===== src/rtl/qam_pkg.sv =====
// Shared QAM-4 definitions used by both the modulator and the demodulator.
// Holds the Gray symbol constants, the constellation amplitude and the hard-decision slicer.
package qam_pkg;

    localparam logic [1:0] QAM4_SYM_PP = 2'b00;   // I>=0, Q>=0
    localparam logic [1:0] QAM4_SYM_NP = 2'b01;   // I<0,  Q>=0
    localparam logic [1:0] QAM4_SYM_NN = 2'b11;   // I<0,  Q<0
    localparam logic [1:0] QAM4_SYM_PN = 2'b10;   // I>=0, Q<0

    localparam int QAM_SYM_W     = 2;
    localparam int QAM_SAMPLE_W  = 32;
    localparam int QAM_DEFAULT_W = 8;

    function automatic int qam_amplitude(input int w);
        return (2 ** w) / 4;
    endfunction

    localparam int QAM_AMPLITUDE = qam_amplitude(QAM_DEFAULT_W);

    // Callers sign-extend their samples to QAM_SAMPLE_W; zero slices as positive.
    function automatic logic [1:0] qam4_slice(
        input logic signed [QAM_SAMPLE_W-1:0] i,
        input logic signed [QAM_SAMPLE_W-1:0] q
    );
        logic [1:0] sym;
        case ({q[QAM_SAMPLE_W-1], i[QAM_SAMPLE_W-1]})
            2'b00:   sym = QAM4_SYM_PP;
            2'b01:   sym = QAM4_SYM_NP;
            2'b11:   sym = QAM4_SYM_NN;
            2'b10:   sym = QAM4_SYM_PN;
            default: sym = QAM4_SYM_PP;
        endcase
        return sym;
    endfunction

endpackage


===== src/rtl/qam_symbol_packer.sv =====
// Packs DEPTH symbols per word (slot 0 in the LSBs) with packet framing,
// followed by a single ready/valid output register stage.
module qam_symbol_packer
    import qam_pkg::*;
#(
    parameter int SYM_W = 2,
    parameter int DEPTH = 16
) (
    input  logic                       clk,
    input  logic                       rst,
    input  logic [SYM_W-1:0]           in_sym,
    input  logic                       in_valid,
    output logic                       in_ready,
    input  logic                       in_sop,
    input  logic                       in_eop,
    output logic [SYM_W*DEPTH-1:0]     out_data,
    output logic                       out_valid,
    input  logic                       out_ready,
    output logic                       out_sop,
    output logic                       out_eop,
    output logic [$clog2(DEPTH)-1:0]   out_empty
);

    localparam int CNT_W  = $clog2(DEPTH);
    localparam int WORD_W = SYM_W * DEPTH;

    logic [CNT_W-1:0]  cnt_r;
    logic [WORD_W-1:0] acc_r;
    logic              sop_pend_r;
    logic [WORD_W-1:0] out_data_r;
    logic              out_valid_r;
    logic              out_sop_r;
    logic              out_eop_r;
    logic [CNT_W-1:0]  out_empty_r;

    logic              accept_s;
    logic [CNT_W-1:0]  slot_s;
    logic [WORD_W-1:0] base_s;
    logic [WORD_W-1:0] word_s;
    logic              last_s;
    logic [CNT_W-1:0]  empty_s;

    assign in_ready = ~rst & (~out_valid_r | out_ready);

    // Next word contents; a sop beat discards any partial word and restarts at slot 0.
    always_comb begin
        accept_s = in_valid & in_ready;
        slot_s   = in_sop ? {CNT_W{1'b0}} : cnt_r;
        base_s   = in_sop ? {WORD_W{1'b0}} : acc_r;
        word_s   = base_s | (WORD_W'(in_sym) << (SYM_W * int'(slot_s)));
        last_s   = (slot_s == CNT_W'(DEPTH - 1)) | in_eop;
        empty_s  = in_eop ? (CNT_W'(DEPTH - 1) - slot_s) : {CNT_W{1'b0}};
    end

    // Accumulator, slot counter and pending-sop flag.
    always_ff @(posedge clk or posedge rst) begin
        if (rst) begin
            cnt_r      <= {CNT_W{1'b0}};
            acc_r      <= {WORD_W{1'b0}};
            sop_pend_r <= 1'b0;
        end else if (accept_s) begin
            if (last_s) begin
                cnt_r      <= {CNT_W{1'b0}};
                acc_r      <= {WORD_W{1'b0}};
                sop_pend_r <= 1'b0;
            end else begin
                cnt_r      <= slot_s + CNT_W'(1);
                acc_r      <= word_s;
                sop_pend_r <= sop_pend_r | in_sop;
            end
        end
    end

    // Output register: load wins over drain so back-to-back words keep valid high.
    always_ff @(posedge clk or posedge rst) begin
        if (rst) begin
            out_data_r  <= {WORD_W{1'b0}};
            out_valid_r <= 1'b0;
            out_sop_r   <= 1'b0;
            out_eop_r   <= 1'b0;
            out_empty_r <= {CNT_W{1'b0}};
        end else if (accept_s && last_s) begin
            out_data_r  <= word_s;
            out_valid_r <= 1'b1;
            out_sop_r   <= sop_pend_r | in_sop;
            out_eop_r   <= in_eop;
            out_empty_r <= empty_s;
        end else if (out_ready) begin
            out_valid_r <= 1'b0;
        end
    end

    assign out_data  = out_data_r;
    assign out_valid = out_valid_r;
    assign out_sop   = out_sop_r;
    assign out_eop   = out_eop_r;
    assign out_empty = out_empty_r;

endmodule


===== src/rtl/qam_demodulation.sv =====
// QAM-4 hard-decision demodulator: slices each I/Q beat to a Gray symbol and
// packs PIPELINE_DEEPTH symbols per Avalon-ST output word.
module qam_demodulation
    import qam_pkg::*;
#(
    parameter int QAM_STAGE       = 4,
    parameter int MOD_OUT_WIDTH   = 8,
    parameter int PIPELINE_DEEPTH = 16
) (
    input  logic                               clock_clk,
    input  logic                               reset_reset,
    input  logic [2*MOD_OUT_WIDTH-1:0]         asi_in0_data,
    input  logic                               asi_in0_valid,
    output logic                               asi_in0_ready,
    input  logic                               asi_in0_startofpacket,
    input  logic                               asi_in0_endofpacket,
    output logic [2*PIPELINE_DEEPTH-1:0]       aso_out0_data,
    output logic                               aso_out0_valid,
    input  logic                               aso_out0_ready,
    output logic                               aso_out0_startofpacket,
    output logic                               aso_out0_endofpacket,
    output logic [$clog2(PIPELINE_DEEPTH)-1:0] aso_out0_empty
);

    if (QAM_STAGE != 4) begin : g_bad_stage
        $error("qam_demodulation: only QAM_STAGE=4 is supported");
    end
    if (PIPELINE_DEEPTH < 2) begin : g_bad_depth
        $error("qam_demodulation: PIPELINE_DEEPTH must be >= 2");
    end

    logic signed [MOD_OUT_WIDTH-1:0] i_s;
    logic signed [MOD_OUT_WIDTH-1:0] q_s;
    logic [QAM_SYM_W-1:0]            sym_s;

    // Split the beat (I in the upper half) and slice on the sign bits.
    always_comb begin
        i_s   = asi_in0_data[2*MOD_OUT_WIDTH-1:MOD_OUT_WIDTH];
        q_s   = asi_in0_data[MOD_OUT_WIDTH-1:0];
        sym_s = qam4_slice(QAM_SAMPLE_W'(i_s), QAM_SAMPLE_W'(q_s));
    end

    qam_symbol_packer #(
        .SYM_W (QAM_SYM_W),
        .DEPTH (PIPELINE_DEEPTH)
    ) u_packer (
        .clk       (clock_clk),
        .rst       (reset_reset),
        .in_sym    (sym_s),
        .in_valid  (asi_in0_valid),
        .in_ready  (asi_in0_ready),
        .in_sop    (asi_in0_startofpacket),
        .in_eop    (asi_in0_endofpacket),
        .out_data  (aso_out0_data),
        .out_valid (aso_out0_valid),
        .out_ready (aso_out0_ready),
        .out_sop   (aso_out0_startofpacket),
        .out_eop   (aso_out0_endofpacket),
        .out_empty (aso_out0_empty)
    );

endmodule


===== config.mk =====
export PLATFORM = asap7
export DESIGN_NAME = qam_demodulation
export DESIGN_NICKNAME = d
export VERILOG_FILES = /design/src/rtl/qam_pkg.sv /design/src/rtl/qam_symbol_packer.sv /design/src/rtl/qam_demodulation.sv
export SDC_FILE = /design/constraint.sdc
export NUM_CORES = 1
export LEC_CHECK = 0
export BUFFER_PORTS_ARGS = -buffer_cell BUFx2_ASAP7_75t_R
export CAP_MARGIN = 30
export CORE_ASPECT_RATIO = 0.6
export CORE_MARGIN = 1
export CORE_UTILIZATION = 52
export CORNER = BC
export CTS_BUF_LIST = BUFx16f_ASAP7_75t_R
export CTS_CLUSTER_SIZE = 12
export DETAILED_ROUTE_END_ITERATION = 10
export MAX_ROUTING_LAYER = M5
export PLACE_DENSITY = 0.78
export SYNTH_ARGS = -nofsm -noshare
export SYNTH_HDL_FRONTEND = slang
export SYNTH_SLANG_ARGS = --single-unit
export TNS_END_PERCENT = 10

===== constraint.sdc =====
# times in ps, capacitances in fF
create_clock -name clock_clk -period 315 [get_ports clock_clk]
set_input_delay 0 -clock clock_clk [delete_from_list [all_inputs] [get_ports clock_clk]]
set_output_delay 0 -clock clock_clk [all_outputs]
set_load 1 [all_outputs]

==> summary.txt, run 1 <==
STA
  – Crit path time final: 261.4 ps
  – Clk_skew: 3.371 ps
  – Fmax: 3825 MHz
  – Setup tns final: 0 ps
  – Slew at the pin with the worst max-slew slack: 119.2 ps
  – Worst slew margin: 0.6274
  – Final hold slack: 2.200 ps
  – Fin. max-slew vios: 0
  – Period Utilization, post-route: 0.8299
  – Fin. Hold Viols: 0
  – RSZ-0062 raised after global routing: false
  – Setup-failing EPs final: 0

Drt
  – Top Layer Used: M5
  – First-pass DRT Iterations: 4
  – DR vias: 3901
  – Final WL: 1134 um
  – Detail Route M3 WL: 516 um
  – 1st-iter DRT viols: 102
  – Routed Antenna Nets: 0
  – # DRC: 0
  – Via/cell ratio: 7.278
  – M2 WL: 450 um
  – Drt wl/cell: 2.116 um
  – M4 routed WL: 148 um

Synthesis
  – Register area share after synthesis: 0.5080
  – Syn Area/Cell: 0.1575 um2
  – Synthesized instance count: 360
  – Ys flop type: DFFASRHQNx1
  – Post-synth ARST share: 1.000
  – Share of the synthesized area in the top cell type: 0.5080
  – YS warnings: 1
  – Distinct cell type count after synthesis: 29
  – Synth area leaders: DFFASRHQNx1 51%, OAI22x1 14%, AO21x1 5.6%
  – Cell taking the most area after synthesis: DFFASRHQNx1
  – Yosys reg bits: 76
  – Synthesized cell area: 56.72 um2

Place
  – Dpl cell area: 62.11 um2
  – Detail Placement HPWL: 771.2 um
  – IO buf count: 47
  – GP Congestion: 0.6284

Floorplanning
  – Initial Utilization: 0.5387
  – Die area: 156.2 um2
  – Die X: 15.48 um
  – Site Rows: 29
  – Number of I/O pins: 62
  – Core footprint: 105.3 um2
  – Die Height: 10.09 um

GRT
  – Total Routing Usage GR: 0.1210
  – First-pass GRT wire length: 1831 um
  – Number of global-route vias before repair: 3596
  – Largest net degree at the start of global routing: 62
  – Total gr overflow: 0

Min path
  – Hold Crit Class: in -> reg

Worst setup path
  – Setup crit end kind: flip-flop
  – WP data required: 348 ps
  – CP Class: reg -> reg
  – Max FO, Critical Path: 39
  – Startpoint Class: flip-flop
  – CP arrival: 295 ps

Cells and area
  – Share of cells above drive strength 1: 0.2762
  – Non-Filler Cell Area, Final: 66.57 um2
  – P&R area growth vs syn: 17.38%
  – Fin nets: 495
  – # diodes: 0

CTS
  – Clock Latency Late Sink: 38 ps
  – Clk buf depth: 2
  – Clock sinks: 76
  – Clock buffer count from CTS: 9
  – CTS tree: built
  – CTS H-tree depth: 3
  – Clock Pin Slew Worst Setup and Hold Paths: 10 ps
  – Clock Tree Root: BUFx16f

Outcome
  – Status: finished clean

Pwr
  – Worst VDD drop: 0.004118 V
  – Pwr dens: 15190 nW/um2
  – Leak: 27.78 nW

Run
  – Max Cap Viol: 0
[sequential cells by signal (all words and copies together), names as in the netlist]
signal,count
u_packer.acc_r,32
u_packer.out_data,32
u_packer.cnt_r,4
u_packer.out_empty,4
u_packer.out_eop,1
u_packer.out_sop,1
u_packer.out_valid,1
u_packer.sop_pend_r,1
[cells by family after synthesis]
group	synth area share
compound gates	0.2969
buf+inv	0.1046
flops	0.5080
other cells	0.0007712
simple gates	0.08972
[what timing repair did]
item	CTS	global route
setup buffers	0	0
hold buffers	10	0
endpoints found under the hold margin	19	0
gates resized for setup	0	0
[worst max-delay path, stage by stage (launching register included)]
cell         delay [ps]
DFFASRHQNx1          67
OR3x1                34
OAI21x1              40
NAND2x2              56
AO32x1               40
BUFx2                14
[cells in the final DEF, fill, tap and decap left out, drive strengths merged]
master / n
AND2: 1
AND3: 2
AND4: 5
AND5: 1
AO21: 36
AO32: 4
AOI21: 5
BUF: 74
DFFASRHQN: 76
INV: 57
NAND2: 6
NOR2: 5
OA21: 29
OA211: 5
OA22: 2
OAI21: 8
OAI22: 54
OR2: 9
OR3: 12
OR4: 9
OR5: 2
TIEHI: 76
[power breakdown]
| part | total (mW) | leakage [nW] | internal, mW | switching (mW) |
|---|---|---|---|---|
| Clock | 0.436 | 3.29 | 0.270 | 0.166 |
| Sequential | 0.348 | 8.37 | 0.325 | 0.0227 |
| Combinational | 0.228 | 16.1 | 0.110 | 0.118 |
| Total | 1.01 | 27.8 | 0.705 | 0.307 |
[stage by stage]
stage                     instances    util  setup slack [ps]  power, mW
after global routing            536  0.6323             45.61      1.040
after global placement          509  0.5899             70.27     0.5731
final                           536  0.6323             53.57      1.011
after detailed placement        509  0.5899             70.22     0.5755
after CTS                       535  0.6293             54.78      1.014
after floorplan                 435       -             93.47     0.5217
[synth_stat cells, types with 3 or more instances]
library cell / number
DFFASRHQNx1: 76
OAI22x1: 54
INVx1: 50
AO21x1: 36
OA21x2: 29
BUFx2: 25
OR3x1: 11
OR2x2: 9
OR4x1: 9
OAI21x1: 8
AND4x1: 5
AOI21x1: 5
BUFx3: 5
NAND2x1: 5
OA211x2: 5
AO32x1: 4
BUFx6f: 4
BUFx12f: 3
NOR2x2: 3
[worst paths after layout]
| check | startpoint | to | slack (ps) | depth (start not counted) |
|---|---|---|---|---|
| worst min register to register | u_packer.acc_r[29] | u_packer.acc_r[29] | 39 | 1 |
| worst min-delay path | asi_in0_startofpacket | u_packer.out_empty[1] | 2 | 3 |
| max in group asynchronous | reset_reset | u_packer.out_data[11] | 249 | 6 |
| min in group asynchronous | reset_reset | u_packer.cnt_r[3] | 6 | 5 |
| worst max register to register | u_packer.cnt_r[0] | u_packer.out_eop | 54 | 5 |
| worst max-delay path | u_packer.cnt_r[0] | u_packer.out_eop | 54 | 5 |
[final cells by class]
class | count | area, um2
clock buffers | 9 | 2.887
multi-input cells | 195 | 21.93
inverters | 50 | 2.202
repair buffers | 65 | 5.205
well taps | 58 | 1.691
tie cells | 76 | 3.324
fillers | 561 | 38.71
clock inverters | 7 | 0.5249
flip-flops and latches | 76 | 28.81
[routing by layer]
layer | vias to the layer above | global-route usage
M6 | 0 | -
M4 | 24 | 0.03459
M5 | 0 | 0.02191
M7 | - | -
M1 | 1407 | -
M3 | 299 | 0.1622
M2 | 2171 | 0.2393
Note: power is estimated with default switching activity, not from simulation.
==> run 2: changes to the inputs <==
- CORE_UTILIZATION: 52 -> 55
- clock period: 315 -> 250 ps (I/O delays scaled with it)
==> run 2 against run 1 <==
Cell count up 0.56%. Worst setup slack got worse by 29 ps. Global-route usage up 0.47 points. Flip-flop and latch count unchanged. Total power is 26% higher. Clock skew is 0.21 ps lower. Combinational power rose by 26%. Via count rose by 0.82%. Cell area grew 0.11%. Core utilization grew 4.2 points. Non-clock buffer count is 5 higher. Largest power group unchanged. Register-to-register slack worse by 29 ps.
==> summary.txt, run 2 (synthesis gave the netlist of run 1 again) <==
Outcome
  – Status: finished clean

Place
  – GP Congestion: 0.5993 (-4.6%)
  – Detail Placement HPWL: 766.9 um (-0.56%)
  – IO buf count: 47 (unchanged)

Floorplanning
  – Initial Utilization: 0.5741 (+0.03538)
  – Core footprint: 98.79 um2 (-6.2%)
  – Number of I/O pins: 62 (unchanged)
  – Die area: 149.1 um2 (-4.6%)
  – Die Height: 9.865 um (-2.2%)
  – Die X: 15.11 um (-2.4%)
  – Site Rows: 28 (-3.4%)

STA
  – Crit path time final: 225.8 ps (-35.62 ps)
  – Fin. max-slew vios: 0 (unchanged)
  – RSZ-0062 raised after global routing: false
  – Worst slew margin: 0.4854 (-0.1419)
  – Period Utilization, post-route: 0.9032 (+0.07332)
  – Fmax: 4429 MHz (+16%)
  – Final hold slack: 3.039 ps (+0.8391 ps)
  – Setup-failing EPs final: 0 (unchanged)
  – Slew at the pin with the worst max-slew slack: 164.7 ps (+45.41 ps)
  – Setup tns final: 0 ps (unchanged)
  – Fin. Hold Viols: 0 (unchanged)
  – Clk_skew: 3.159 ps (-0.2115 ps)

Run
  – Max Cap Viol: 0 (unchanged)

Worst setup path
  – CP arrival: 258 ps (-36 ps)
  – CP Class: reg -> reg
  – WP data required: 283 ps (-66 ps)
  – FF-to-FF setup slack: 24 ps (-29 ps)
  – Max FO, Critical Path: 39 (unchanged)
  – Startpoint Class: flip-flop
  – Setup crit end kind: flip-flop

Cells and area
  – Fin nets: 500 (+1.0%)
  – Filler cell count: 538 (-4.1%)
  – Final Core Density: 0.6746 (+0.04227)
  – # diodes: 0 (unchanged)
  – Commonest cells after routing, fill and taps aside: 76 x DFFASRHQNx1, 76 x TIEHIx1, 58 x BUFx2
  – Share of cells above drive strength 1: 0.2857 (+0.009564)
  – P&R area growth vs syn: 17.51%

CTS
  – CTS tree: built
  – Clock sinks: 76 (unchanged)
  – Clock Latency Late Sink: 38 ps (about the same)
  – Clk buf depth: 2 (unchanged)
  – Clock buffer count from CTS: 9 (unchanged)
  – Post-CTS setup buffers: 0 (unchanged)
  – CTS H-tree depth: 3 (unchanged)
  – Clock Tree Root: BUFx16f
  – Clock Pin Slew Worst Setup and Hold Paths: 11 ps (about the same)

Min path
  – Hold Crit Class: in -> reg

GRT
  – Largest net degree at the start of global routing: 61 (-1.6%)
  – First-pass GRT wire length: 1820 um (-0.60%)
  – Number of global-route vias before repair: 3495 (-2.8%)
  – Total Routing Usage GR: 0.1257 (+0.004725)
  – Total gr overflow: 0 (unchanged)

Drt
  – First-pass DRT Iterations: 4 (unchanged)
  – Final WL: 1135 um (about the same)
  – # DRC: 0 (unchanged)
  – Drt wl/cell: 2.106 um (-0.47%)
  – Via/cell ratio: 7.297 (+0.26%)
  – Routed Antenna Nets: 0 (unchanged)
  – DR vias: 3933 (+0.82%)
  – 1st-iter DRT viols: 102 (unchanged)

Pwr
  – Worst VDD drop: 0.005612 V (+36%)
  – Pwr dens: 19150 nW/um2 (+26%)
  – Leak: 27.96 nW (+0.65%)
run 2: cell types whose count changed in the layout (fill, tap and decap cells not counted), sizes merged:
cell,change
BUF,+5
run 2: report_power, final:
| part | internal (mW) | leakage [nW] | total [mW] | switching, mW |
|---|---|---|---|---|
| logic | 0.138 | 16.3 | 0.288 | 0.150 |
| clock network | 0.340 | 3.29 | 0.551 | 0.211 |
| registers | 0.410 | 8.37 | 0.437 | 0.0273 |
run 2: through the flow:
step	std cells	total power [mW]	setup WS [ps]	area (um2)
final	539	1.276	24.19	66.65
after global routing	539	1.311	19.51	66.65
after CTS	539	1.282	25.80	66.65
after detailed placement	512	0.7266	35.16	62.43
after global placement	512	0.7236	35.59	62.43
after floorplan	435	0.6573	28.47	60.01
run 2: final cells by class:
class	instances	area, um2	area share
clock buffers	9	2.887	0.04332
clock inverters	7	0.5249	0.007876
well taps	56	1.633	0.02450
multi-input cells	195	21.93	0.3290
repair buffers	70	5.336	0.08007
flip-flops and latches	76	28.81	0.4323
tie cells	76	3.324	0.04988
inverters	50	2.202	0.03303
run 2: repair_timing:
item                                   in CTS  in global routing
endpoints found under the hold margin      20                  0
gates resized for setup                     0                  0
hold buffers                               11                  0
run 2: routing by layer:
metal / part of all wire / track usage / wire [um]
M2: 0.40 / 0.2547 / 457
M3: 0.44 / 0.1640 / 503
M4: 0.13 / 0.03353 / 147
M5: 0.023 / 0.02695 / 26
M6: 0 / - / 0
M7: 0 / - / 0
run 2: worst paths after layout:
path,from,endpoint,cells after the start
max in group asynchronous,reset_reset,u_packer.out_data[12],6
max,u_packer.cnt_r[0],u_packer.out_eop,5
min,asi_in0_data[7],u_packer.out_data[13],4
min in group asynchronous,reset_reset,u_packer.cnt_r[3],5
max reg2reg,u_packer.cnt_r[0],u_packer.out_eop,5
min reg2reg,u_packer.acc_r[29],u_packer.acc_r[29],1
run 2: worst max-delay path, stage by stage (launching register included):
cell	delay, ps
DFFASRHQNx1	67
OR3x1	35
OAI21x1	20
NAND2x2	41
AO32x1	39
BUFx2	14
==> run 3: changes to the inputs <==
- REMOVE_ABC_BUFFERS: not set -> 1
==> run 3 against run 2 <==
Total power is 2.1% lower. Sequential share of layout area rose by 0.17 points. Clock skew increased by 0.10 ps. Via count up 1.8%. Worst setup slack improved by 9.2 ps. Core utilization fell by 0.27 points. Non-clock buffer count down 1. Fmax up 4.3%. Sequential power barely moved. Critical path depth is the same. Die area unchanged. Highest routed layer unchanged. Largest power group unchanged.
==> summary.txt, run 3 (synthesis gave the netlist of run 1 again) <==
Outcome
  – Status: finished clean

CTS
  – Clock Tree Root: BUFx16f
  – CTS hold repair buffers: 8 (-3)
  – Clock buffer count from CTS: 9 (unchanged)
  – CTS tree: built
  – Post-CTS setup buffers: 0 (unchanged)
  – Clock Pin Slew Worst Setup and Hold Paths: 9 ps (-2 ps)
  – Clk buf depth: 2 (unchanged)
  – Clock Latency Late Sink: 38 ps (about the same)
  – CTS H-tree depth: 3 (unchanged)
  – Number of gates resized after cts: 0 (unchanged)
  – Clock sinks: 76 (unchanged)

Floorplanning
  – Die area: 149.1 um2 (unchanged)
  – Number of I/O pins: 62 (unchanged)
  – Site Rows: 28 (unchanged)
  – Die Height: 9.865 um (unchanged)
  – Core footprint: 98.79 um2 (unchanged)
  – Die X: 15.11 um (unchanged)
  – Initial Utilization: 0.5741 (unchanged)

Drt
  – Drt wl/cell: 2.128 um (+1.1%)
  – # DRC: 0 (unchanged)
  – Via/cell ratio: 7.453 (+2.1%)
  – Final WL: 1143 um (+0.70%)
  – First-pass DRT Iterations: 4 (unchanged)
  – 1st-iter DRT viols: 86 (-16%)
  – Routed Antenna Nets: 0 (unchanged)
  – DR vias: 4002 (+1.8%)

Run
  – Max Cap Viol: 0 (unchanged)

Place
  – Dpl cell area: 62.52 um2 (+0.14%)
  – DP Worst Slack: 44.83 ps (+9.678 ps)
  – IO buf count: 47 (unchanged)
  – GP Congestion: 0.6372 (+6.3%)
  – Detail Placement HPWL: 770.1 um (+0.42%)

Worst setup path
  – Max FO, Critical Path: 29 (-26%)
  – CP arrival: 238 ps (-21 ps)
  – CP Class: reg -> reg
  – Startpoint Class: flip-flop
  – Critical path destination: u_packer.acc_r[15]
  – WP data required: 271 ps (-11 ps)
  – Worst path cell trace: OR3x1 -> OAI21x1 -> BUFx3 -> OR3x1 -> OAI22x1
  – Worst Setup SP: u_packer.cnt_r[0]
  – R2R Path Start: u_packer.cnt_r[0]
  – R2r endpoint: u_packer.acc_r[15]
  – Slowest-stage cell, CP: DFFASRHQNx1
  – Most frequent CP cell: OR3x1
  – Crit-path leading delay family: simple AND/OR/NAND/NOR gates
  – WP buf/inv: 1 (unchanged)
  – Cells on worst reg2reg path: 5 (unchanged)
  – Max stage delay on crit path: 55 ps (-12 ps)
  – Setup crit end kind: flip-flop
  – Critical path depth: 5 (unchanged)
  – FF-to-FF setup slack: 33 ps (+9 ps)

Pwr
  – Leak: 27.75 nW (-0.76%)
  – Worst VDD drop: 0.004879 V (-13%)
  – Pwr dens: 18830 nW/um2 (-1.7%)

GRT
  – Total Routing Usage GR: 0.1238 (-0.001917)
  – Total gr overflow: 0 (unchanged)
  – First-pass GRT wire length: 1825 um (+0.27%)
  – Largest net degree at the start of global routing: 77 (+26%)
  – Number of global-route vias before repair: 3625 (+3.7%)

Cells and area
  – Share of cells above drive strength 1: 0.2765 (-0.009207)
  – Non-Filler Cell Area, Final: 66.38 um2 (-0.39%)
  – Filler cell count: 512 (-4.8%)
  – Final Core Density: 0.6719 (-0.002657)
  – P&R area growth vs syn: 17.04%
  – Fin nets: 499 (-0.20%)
  – Commonest cells after routing, fill and taps aside: 76 x DFFASRHQNx1, 76 x TIEHIx1, 56 x BUFx2
  – # diodes: 0 (unchanged)

STA
  – Fin. max-slew vios: 0 (unchanged)
  – Slew at the pin with the worst max-slew slack: 163.9 ps (-0.7859 ps)
  – Worst slew margin: 0.4879 (+0.002456)
  – Fin. Hold Viols: 0 (unchanged)
  – Worst setup margin: 33.44 ps (+9.247 ps)
  – RSZ-0062 raised after global routing: false
  – Clk_skew: 3.264 ps (+0.1042 ps)
  – Crit path time final: 216.6 ps (-9.247 ps)
  – Fmax: 4618 MHz (+4.3%)
  – Setup-failing EPs final: 0 (unchanged)
  – Period Utilization, post-route: 0.8662 (-0.03699)

Min path
  – Hold depth: 4 (unchanged)
  – Hold Crit Class: in -> reg
run 3: changes by cell type in the layout (fill, tap and decap cells not counted):
cell / delta
INVx3: -2
INVx4: -1
INVx1: +3
INVx5: -1
BUFx2: -2
BUFx3: +1
run 3: area by class of cell:
class                      instances  area, um2  share of cell area
inverter                          50      2.202             0.03316
clock inverter                     6     0.3208            0.004832
tap                               56      1.633             0.02460
tie                               76      3.324             0.05008
timing repair buffer              69      5.278             0.07951
sequential                        76      28.81              0.4340
clock buffer                       9      2.887             0.04349
multi-input combinational        195      21.93              0.3303
run 3: where the power goes:
group	switching, mW	internal (mW)
clock network	0.190	0.333
registers	0.0252	0.410
logic	0.153	0.139
total	0.368	0.882
run 3: worst min-delay path by stage:
| stage | startpoint | end | slack, ps |
|---|---|---|---|
| 3_5_place_dp | asi_in0_valid | u_packer.out_eop | 21 |
| 2_1_floorplan | asi_in0_endofpacket | u_packer.out_empty[2] | 5 |
| 4_1_cts | asi_in0_data[7] | u_packer.out_data[1] | 2 |
| 6_report | asi_in0_data[7] | u_packer.out_data[1] | 3 |
| 3_3_place_gp | asi_in0_valid | u_packer.out_eop | 20 |
| 5_1_grt | asi_in0_data[7] | u_packer.out_data[7] | 2 |
run 3: stage by stage:
stage	power (mW)	setup TNS [ps]	std cells	hold WS [ps]
floorplan	0.6341	-5088	397	4.555
global route	1.284	0	537	1.556
CTS	1.254	0	536	1.656
finish	1.250	0	537	3.013
global placement	0.7240	0	513	19.64
detailed placement	0.7285	0	513	20.70
run 3: routing by layer:
layer | track usage | wire length [um] | up-vias
M7 | - | 0 | -
M6 | - | 0 | 0
M5 | 0.02246 | 24 | 0
M4 | 0.03379 | 140 | 32
M3 | 0.1727 | 533 | 296
M2 | 0.2404 | 444 | 2260
M1 | - | - | 1414
run 3: worst register-to-register path, delay by kind of cell, from the launching register on:
kind,cells,stage delay (ps)
compound gates,2,36
simple gates,2,80
buf+inv,1,29
flops,1,55
